===== config.mk =====
export PLATFORM = ihp-sg13g2
export DESIGN_NAME = spi_shift_engine
export DESIGN_NICKNAME = d
export VERILOG_FILES = /design/src/rtl/spi_shift_engine.sv
export SDC_FILE = /design/constraint.sdc
export NUM_CORES = 1
export LEC_CHECK = 0
export BUFFER_PORTS_ARGS = -buffer_cell sg13g2_buf_2
export CAP_MARGIN = 30
export CORE_ASPECT_RATIO = 1.1
export CORE_UTILIZATION = 25
export CTS_CLUSTER_SIZE = 7
export DETAILED_ROUTE_END_ITERATION = 6
export PLACE_DENSITY = 0.42
export REMOVE_ABC_BUFFERS = 1
export SYNTH_ARGS = -nofsm -noshare
export SYNTH_HDL_FRONTEND = slang
export SYNTH_SLANG_ARGS = --single-unit

===== constraint.sdc =====
create_clock -name clk -period 0.8 [get_ports clk]
set_input_delay 0.16 -clock clk [delete_from_list [all_inputs] [get_ports clk]]
set_output_delay 0.16 -clock clk [all_outputs]
set_load 0.005 [all_outputs]

===== src/rtl/spi_shift_engine.sv =====
// SPI data-path shift engine: loads a word, shifts it out MSB- or LSB-first while
// shifting a word in from a separate sample flop, and pulses done on completion.
module spi_shift_engine #(
   parameter int   DATA_LEN = 8,
   parameter logic IDLE_OUT = 1'b1,
   parameter int   CNT_W    = $clog2(DATA_LEN + 1)
) (
   input  logic                clk,
   input  logic                rst,
   input  logic                load_en,
   input  logic [DATA_LEN-1:0] d_in,
   input  logic                lsb_first,
   input  logic                sample_en,
   input  logic                shift_en,
   input  logic                serial_in,
   output logic                serial_out,
   output logic [DATA_LEN-1:0] d_out,
   output logic                busy,
   output logic                done,
   output logic [CNT_W-1:0]    bit_cnt
);

   typedef enum logic {
      ST_IDLE   = 1'b0,
      ST_ACTIVE = 1'b1
   } state_t;

   state_t              state_reg;
   logic [DATA_LEN-1:0] shift_reg;
   logic [DATA_LEN-1:0] d_out_reg;
   logic [CNT_W-1:0]    bit_cnt_reg;
   logic                sample_reg;
   logic                order_reg;
   logic                done_reg;

   // A same-cycle sample bypasses the flop so sample and shift may coincide.
   logic                s_bit;
   logic [DATA_LEN-1:0] shift_next;

   assign s_bit = sample_en ? serial_in : sample_reg;

   always_comb begin
      shift_next = shift_reg;
      if (order_reg)
         shift_next = {s_bit, shift_reg[DATA_LEN-1:1]};
      else
         shift_next = {shift_reg[DATA_LEN-2:0], s_bit};
   end

   always_ff @(posedge clk or posedge rst) begin
      if (rst) begin
         state_reg   <= ST_IDLE;
         shift_reg   <= '0;
         d_out_reg   <= '0;
         bit_cnt_reg <= '0;
         sample_reg  <= 1'b0;
         order_reg   <= 1'b0;
         done_reg    <= 1'b0;
      end else begin
         done_reg <= 1'b0;
         if (load_en) begin
            // Load wins over strobes and silently aborts any running transfer.
            state_reg   <= ST_ACTIVE;
            shift_reg   <= d_in;
            order_reg   <= lsb_first;
            bit_cnt_reg <= CNT_W'(DATA_LEN);
            sample_reg  <= 1'b0;
         end else if (state_reg == ST_ACTIVE) begin
            if (sample_en)
               sample_reg <= serial_in;
            if (shift_en) begin
               shift_reg <= shift_next;
               if (bit_cnt_reg != '0)
                  bit_cnt_reg <= bit_cnt_reg - CNT_W'(1);
               if (bit_cnt_reg == CNT_W'(1)) begin
                  d_out_reg <= shift_next;
                  state_reg <= ST_IDLE;
                  done_reg  <= 1'b1;
               end
            end
         end
      end
   end

   assign busy       = (state_reg == ST_ACTIVE);
   assign done       = done_reg;
   assign d_out      = d_out_reg;
   assign bit_cnt    = bit_cnt_reg;
   assign serial_out = busy ? (order_reg ? shift_reg[0] : shift_reg[DATA_LEN-1]) : IDLE_OUT;

endmodule

==> flow_metrics.tcl, run 1 <==
set metrics [dict create \
    status "complete, but fails checks" \
    violations "negative setup slack" \
    final_cell_area_mm2 0.00295 \
    cap_violations 0 \
    port-buffer-count 29 \
    post_drt_via_cell_ratio 5.37 \
    p_total_mw 2.92 \
    hold_viol_final 0 \
    htree_levels 2 \
    grt_pass1_vias 1030 \
    rows 25 \
    worst_pin_slew_ns 0.239 \
    cts_buffer_depth 2 \
    cts_hold_buf 0 \
    critPathBufInv 1 \
    core_area_mm2 0.00839 \
    finalSetupViolCount 19 \
    slowest_stage "dfrbpq_2" \
    slowest_delay_ns 0.19 \
    rsz0062_at_grt "true" \
    crit_path_end_kind "flip-flop" \
    relSlewSlack_pct 90.5 \
    required_ns 0.87 \
    die_area_mm2 0.0165 \
    first_iter_violations 38 \
    layout.nets 200 \
    whs_ns 0.134 \
    path_depth 5 \
    drc 0 \
    p_per_area_mw_per_mm2 991 \
    ys_warn_count 1 \
    synth_area_mm2 0.00218 \
    clockRootBuffer "buf_4" \
    ant_nets 0 \
    yosys_register_bits 24 \
    ys_seq_area_share_pct 53.9 \
    metal3_length_mm 2.07 \
    reg2regPathDepth 5 \
    ys.flop_type "dfrbpq_1" \
    grt_max_degree 9 \
    cp-start-kind "flip-flop" \
    initial_core_util_pct 26.0 \
    die_h_um 133 \
    antenna_found_initial 0 \
    clk_pin_slew_ns 0.05 \
    worstPathArrival_ns 1.01 \
    grt_pass1_wl_mm 6.70 \
    grt_remaining_overflow 0 \
    wl_per_cell_um 24.4 \
    post-route-period-util_pct 118 \
    tap_cells 0 \
    drv_fanout 0 \
    firstDrtPassIters 4 \
    finalClockSkew_ns 0.00405 \
    fmax_mhz 1060 \
    clock_sinks 24 \
    maxSlewViolCount 0 \
    crit_chain "nor3_2, and4_1, and2_2, buf_8, mux2_1" \
    routed_wl_mm 4.46 \
    io_pins 30 \
    dp_hpwl_mm 3.51 \
    n_fill_cell 562 \
    crit_family "simple AND/OR/NAND/NOR gates" \
    cts_tree "done" \
    setup-tns-final_ns -1.67 \
    netlist_instances 115 \
    ys_types 24 \
    holdPathStages 3 \
    synthToLayoutAreaGrowth_pct 35.2 \
    wl_metal2_mm 2.35 \
    drive_gt1_share_pct 36.1 \
    max-vdd-ir-drop_mv 9.08 \
    num_vias 982 \
    wl_metal4_um 38 \
    grt_usage_pct 3.72 \
    numCtsBuffers 5 \
    hold_path_class "in2reg" \
    fin_ws_ns -0.141 \
    path_class "reg2reg" \
    min_period_ns 0.941 \
    placed_cell_area_mm2 0.00271 \
    power_leakage_nw 354 \
    die_width_um 124 \
    worst-path-max-fanout 6 \
    synth_area_per_cell_um2 19.0 \
    clk_latency_ns 0.19 \
    place.gp.congestion 0.481 \
    num_antenna_cells 0 \
]
worst min-delay path, cell delays in order:
cell and delay (ns):
buf_2 0.06, nand2_1 0.04, o21ai_1 0.04
routing by layer:
layer	track usage (%)	share of wire, %	vias to the layer above
Metal5	0	0	-
Metal4	0	0.85	0
Metal3	6.21	46	6
Metal2	9.01	53	424
Metal1	-	-	552
repair_timing:
action / CTS / global route
cloned: 0 / 0
endpoints found under the setup margin: 19 / 26
setup buffers: 2 / 4
resized for setup: 7 / 17
hold endpoints to repair: 0 / 0
pin swaps: 4 / 2
final cells by class:
cell class,count,area [um2],area share [%]
Clock buffer,5,72.6,2.46
Inverter,6,38.1,1.29
Multi-Input combinational cell,78,927,31.4
Sequential cell,24,1180,40.0
Timing Repair Buffer,70,731,24.8
placed cells by master, fill, tap and decap left out, types with 3 or more instances in the layout:
cell type,n
nand2_1,9
nor2b_1,6
nor3_2,4
a21oi_1,11
buf_4,7
dfrbpq_1,21
buf_8,9
o21ai_1,7
buf_2,34
dfrbpq_2,3
nor2b_2,3
buf_1,25
nor2_1,5
inv_1,5
mux2_1,17
Yosys cell counts, types with 2 or more instances:
cell       n  area share [%]
a221oi_1   2             1.3
buf_1      2            0.67
nor2_1     5             1.7
inv_1      5             1.2
o21ai_1    7             2.9
buf_8      2             2.2
nand3_1    2            0.83
nand2b_1   2            0.83
nor3_1     4             1.7
nand2_1   10             3.3
dfrbpq_1  24              54
a21oi_1   13             5.4
mux2_1    17              14
nor2b_1    9             3.7
buf_4      2             1.3
cells by family (layout without fill, tap and decap cells):
kind of cell	Yosys count	after routing	synth area share [%]
simple gates	38	38	15.5
flops	24	24	53.9
compound gates	23	23	10.2
mux	17	17	14.1
buf+inv	13	81	6.32
report_power, final:
group	switching (mW)	total [mW]	internal [mW]
clock	0.248	0.479	0.231
sequential	0.0692	1.89	1.82
combinational	0.217	0.550	0.333
total	0.535	2.92	2.39
path summary, 6_finish.rpt:
kind / startpoint / to / slack, ns
worst max-delay path: bit_cnt[3] / d_out[1] / -0.14
worst max register to register: bit_cnt[3] / d_out[1] / -0.14
worst min-delay path: d_in[6] / shift_reg[6] / 0.13
min in group asynchronous: rst / d_out[5] / 0.30
worst min register to register: sample_reg / sample_reg / 0.30
max in group asynchronous: rst / shift_reg[7] / 0.29
stage by stage:
stage,worst slack (ns),util (%),std cells
2_1_floorplan,-0.213,-,108
3_3_place_gp,-0.148,32.3,172
3_5_place_dp,-0.164,32.3,172
4_1_cts,-0.151,33.7,179
5_1_grt,-0.191,35.2,183
6_report,-0.141,35.2,183
Power figures use the tool's default switching activity.
==> run 2, diff against run 1 <==
--- a/config.mk
+++ b/config.mk
@@ -7,11 +7,13 @@
 export LEC_CHECK = 0
 export BUFFER_PORTS_ARGS = -buffer_cell sg13g2_buf_2
 export CAP_MARGIN = 30
+export CELL_PAD_IN_SITES_DETAIL_PLACEMENT = 1
+export CELL_PAD_IN_SITES_GLOBAL_PLACEMENT = 1
 export CORE_ASPECT_RATIO = 1.1
 export CORE_UTILIZATION = 25
 export CTS_CLUSTER_SIZE = 7
 export DETAILED_ROUTE_END_ITERATION = 6
-export PLACE_DENSITY = 0.42
+export PLACE_DENSITY = 0.51
 export REMOVE_ABC_BUFFERS = 1
 export SYNTH_ARGS = -nofsm -noshare
 export SYNTH_HDL_FRONTEND = slang
==> run 2 against run 1 <==
  * The flow still finishes with violations (negative setup slack)
  * Combinational power grew 17%
  * Final area grew 5.4%
  * Global-route usage grew 0.55 points
  * Wire length grew 15%
  * Largest cell class unchanged
  * Largest power group unchanged
==> flow_metrics.tcl, run 2 (synthesis results as in run 1) <==
set metrics [dict create \
    status "complete, but fails checks" \
    violations "negative setup slack" \
    layout_common_cells "39 x buf_2, 22 x buf_1, 20 x dfrbpq_1" \
    first_iter_violations 36 \
    wl_per_cell_um 27.3 \
    cp-start-kind "flip-flop" \
    cts_tree "done" \
    p_int_mw 2.45 \
    min_period_ns 0.946 \
    firstDrtPassIters 3 \
    antenna_found_initial 0 \
    routed_wl_mm 5.15 \
    clock_sinks 24 \
    clockRootBuffer "buf_4" \
    crit_chain "nor3_2, and4_1, and2_2, buf_8, mux2_1" \
    fin_ws_ns -0.146 \
    final_util_pct 37.1 \
    setup-tns-final_ns -1.97 \
    rsz0062_at_grt "true" \
    htree_levels 2 \
    path_class "reg2reg" \
    place.gp.congestion 0.482 \
    relSlewSlack_pct 93.1 \
    io_pins 30 \
    dp.cells 170 \
    worst-path-max-fanout 8 \
    grt_usage_pct 4.27 \
    holdPathStages 3 \
    drv_fanout 0 \
    layout.nets 206 \
    num_antenna_cells 0 \
    slowest_delay_ns 0.19 \
    required_ns 0.88 \
    p_per_area_mw_per_mm2 976 \
    post-route-period-util_pct 118 \
    reg2regPathDepth 5 \
    drive_gt1_share_pct 45.0 \
    cts_hold_buf 0 \
    core_area_mm2 0.00839 \
    placed_cell_area_mm2 0.00265 \
    cts_buffer_depth 2 \
    numCtsBuffers 5 \
    fmax_mhz 1060 \
    synthToLayoutAreaGrowth_pct 42.5 \
    whs_ns 0.121 \
    n_fill_cell 595 \
    die_area_mm2 0.0165 \
    max-vdd-ir-drop_mv 3.88 \
    clk_pin_slew_ns 0.05 \
    instances_no_fill 189 \
    die_h_um 133 \
    cap_violations 0 \
    worst_pin_slew_ns 0.172 \
    clk_latency_ns 0.20 \
    final_cell_area_mm2 0.00311 \
    hold_path_class "in2reg" \
    p_sw_share_pct 19.3 \
    drc 0 \
    grt_remaining_overflow 0 \
    dp_hpwl_mm 3.76 \
    hold_viol_final 0 \
    initial_core_util_pct 26.0 \
    finalSetupViolCount 19 \
    power_leakage_nw 336 \
    rows 25 \
    post_drt_via_cell_ratio 5.51 \
    grt_max_degree 9 \
    netSwitchingPower_mw 0.584 \
    reg2reg_slack_ns -0.15 \
    register_area_mm2 0.00118 \
    grt_pass1_wl_mm 7.70 \
    slowest_stage "dfrbpq_2" \
    tap_cells 0 \
    finalClockSkew_ns 0.00273 \
    final_common_cell "buf_2" \
    ant_nets 0 \
    pre_cts_ws_ns -0.176 \
    multiInputGateArea_um2 967 \
    pwr-share-seq_pct 62.5 \
    grt_pass1_vias 1181 \
    worstPathArrival_ns 1.03 \
    p_comb_share_pct 21.2 \
    crit_path_end_kind "flip-flop" \
    maxSlewViolCount 0 \
    die_width_um 124 \
    p_total_mw 3.04 \
    clkPwrFrac_pct 16.3 \
    num_vias 1042 \
    port-buffer-count 29 \
]
run 2: changes by cell type in the layout (fill, tap and decap cells not counted), moves of 4 or more:
| cell | previous run | this run |
|---|---|---|
| buf_2 | 34 | 39 |
| a21oi_1 | 11 | 7 |
| a21oi_2 | 2 | 6 |
| buf_8 | 9 | 13 |
run 2: critical path: cells and delay by family, from the launching register on:
family / cells / cell delay (ns)
flip-flops: 1 / 0.19
AND/OR/NAND/NOR: 3 / 0.40
buffers and inverters: 1 / 0.09
multiplexers: 1 / 0.15
run 2: area by class of cell:
cell class                 count  area share (%)
timing repair buffer          76            27.3
sequential                    24            38.0
multi-input combinational     78            31.1
inverter                       6            1.23
clock buffer                   5            2.33
run 2: routing by layer:
layer	wire length [um]	part of all wire, %	vias up	track usage (%)
Metal1	-	-	567	-
Metal2	2850	55	471	10.6
Metal3	2240	43	4	6.91
Metal4	68	1.3	0	0.0288
Metal5	0	0	-	0
run 2: worst paths after layout:
check                           start            to
max in group asynchronous         rst    sample_reg
min in group asynchronous         rst      d_out[5]
max                        bit_cnt[3]      d_out[2]
min reg2reg                sample_reg    sample_reg
min                           d_in[5]  shift_reg[5]
max reg2reg                bit_cnt[3]      d_out[2]
run 2: power by group through the flow:
stage / clock network (mW) / registers, mW / logic (mW)
detailed placement: 0 / 1.91 / 0.502
global route: 0.555 / 1.91 / 0.709
global placement: 0 / 1.91 / 0.487
finish: 0.496 / 1.90 / 0.642
CTS: 0.516 / 1.89 / 0.573
floorplan: 0 / 1.91 / 0.226
run 2: what timing repair did:
item | in CTS | in global routing
setup buffers | 10 | 8
resized for setup | 24 | 32
endpoints found under the setup margin | 20 | 26
pin swaps | 7 | 5
endpoints found under the hold margin | 0 | 0
==> run 3, diff against run 2 <==
--- a/config.mk
+++ b/config.mk
@@ -5,7 +5,7 @@
 export SDC_FILE = /design/constraint.sdc
 export NUM_CORES = 1
 export LEC_CHECK = 0
-export BUFFER_PORTS_ARGS = -buffer_cell sg13g2_buf_2
+export BUFFER_PORTS_ARGS = -buffer_cell sg13g2_buf_4
 export CAP_MARGIN = 30
 export CELL_PAD_IN_SITES_DETAIL_PLACEMENT = 1
 export CELL_PAD_IN_SITES_GLOBAL_PLACEMENT = 1
==> run 3 against run 2 <==
  * Clock skew grew 0.0021 ns
  * Clock-buffer cell count is the same
  * Die area is the same
  * Power shrank 0.31%
  * The run still ends with negative setup slack unresolved
  * Largest cell class unchanged
  * Hold slack lost 0.0014 ns
  * Critical path depth is the same
==> flow_metrics.tcl, run 3 (synthesis results as in run 1) <==
set metrics [dict create \
    status "complete, but fails checks" \
    num_antenna_cells 0 \
    clock_sinks 24 \
    timing.rr.start "bit_cnt[3]" \
    grt_pass1_wl_mm 7.43 \
    maxSlewViolCount 0 \
    p_total_mw 3.03 \
    hold_end "shift_reg[5]" \
    layout_common_cells "39 x buf_4, 21 x dfrbpq_1, 20 x buf_1" \
    path_class "reg2reg" \
    crit_family "simple AND/OR/NAND/NOR gates" \
    cp-start-kind "flip-flop" \
    r2r-end "d_out[6]" \
    p_per_area_mw_per_mm2 985 \
    cts_buffer_depth 2 \
    cap_violations 0 \
    hold_viol_final 0 \
    slowest_delay_ns 0.19 \
    violations "negative setup slack" \
    pre_cts_ws_ns -0.149 \
    power_leakage_nw 338 \
    place.gp.congestion 0.469 \
    reg2regPathDepth 5 \
    min_period_ns 0.933 \
    hold_path_class "in2reg" \
    first_iter_violations 40 \
    clockRootBuffer "buf_4" \
    slowest_stage "dfrbpq_2" \
    ant_nets 0 \
    synthToLayoutAreaGrowth_pct 40.7 \
    crit_path_end_kind "flip-flop" \
    post_drt_via_cell_ratio 5.59 \
    relSlewSlack_pct 92.3 \
    critPathLaunch "bit_cnt[3]" \
    max-vdd-ir-drop_mv 5.41 \
    antenna_found_initial 0 \
    finalSetupViolCount 15 \
    die_h_um 133 \
    routed_wl_mm 4.76 \
    port-buffer-count 29 \
    io_pins 30 \
    dp_hpwl_mm 3.77 \
    final_common_cell "buf_4" \
    die_area_mm2 0.0165 \
    grt_remaining_overflow 0 \
    htree_levels 2 \
    fin_ws_ns -0.133 \
    die_width_um 124 \
    drive_gt1_share_pct 38.4 \
    tap_cells 0 \
    post-route-period-util_pct 117 \
    wl_per_cell_um 26.9 \
    n_fill_cell 597 \
    rows 25 \
    cts_tree "done" \
    drc 0 \
    cts_hold_buf 0 \
    required_ns 0.88 \
    grt_pass1_vias 1084 \
    numCtsBuffers 5 \
    fmax_mhz 1070 \
    holdPathStages 3 \
    whs_ns 0.119 \
    final_cell_area_mm2 0.00307 \
    placed_cell_area_mm2 0.00284 \
    worstPathArrival_ns 1.01 \
    firstDrtPassIters 4 \
    setup-tns-final_ns -1.24 \
    clk_latency_ns 0.19 \
    finalClockSkew_ns 0.00480 \
    clk_pin_slew_ns 0.05 \
    rsz0062_at_grt "true" \
    grt_usage_pct 4.15 \
    reg2reg_slack_ns -0.13 \
    initial_core_util_pct 26.0 \
    drv_fanout 0 \
    crit_chain "nor3_2, and4_1, and2_2, buf_2, mux2_1" \
    critPathBufInv 1 \
    layout.nets 194 \
    worst_pin_slew_ns 0.193 \
    num_vias 989 \
    grt_max_degree 9 \
    min_from "d_in[5]" \
    core_area_mm2 0.00839 \
    worst-path-max-fanout 2 \
]
[run 3: changes by cell type in the layout (fill, tap and decap cells not counted), sizes merged]
| cell | change |
|---|---|
| buf | -12 |
[run 3: worst max-delay path by stage]
stage	end	cells after the start
3_5_place_dp	d_out[6]	5
4_1_cts	d_out[6]	5
2_1_floorplan	bit_cnt[2]	4
6_report	d_out[6]	5
5_1_grt	d_out[1]	5
3_3_place_gp	d_out[6]	5
[run 3: what timing repair did]
| action | CTS | global route |
|---|---|---|
| pin swaps | 2 | 4 |
| setup buffers | 5 | 1 |
| resized for setup | 5 | 21 |
| endpoints found under the setup margin | 21 | 28 |
| cloned | 0 | 0 |
[run 3: per-layer routing]
layer	vias to the layer above	global-route usage (%)	routed length [um]	part of all wire, %
Metal1	541	-	-	-
Metal2	443	10.7	2620	55
Metal3	5	6.44	2110	44
Metal4	0	0	31	0.65
Metal5	-	0	0	0
[run 3: worst reg2reg max path, delay by kind of cell (launching register included)]
| kind | cells | stage delay [ns] |
|---|---|---|
| buf+inv | 1 | 0.09 |
| mux | 1 | 0.15 |
| simple gates | 3 | 0.39 |
| flops | 1 | 0.19 |
[run 3: report_power, final]
group,internal [mW],total (mW),switching (mW)
clock,0.231,0.492,0.261
combinational,0.411,0.635,0.224
sequential,1.82,1.90,0.0750
[run 3: layout make-up]
type,instances,area [um2],share of cell area [%]
Timing Repair Buffer,64,853,27.8
Clock buffer,5,72.6,2.36
Multi-Input combinational cell,78,925,30.1
Sequential cell,24,1180,38.5
Inverter,6,39.9,1.30
[run 3: stage by stage]
stage          instances  utilization (%)
6_report             177             36.6
5_1_grt              177             36.6
4_1_cts              176             35.2
3_5_place_dp         168             33.8
3_3_place_gp         168             33.8
2_1_floorplan        108                -
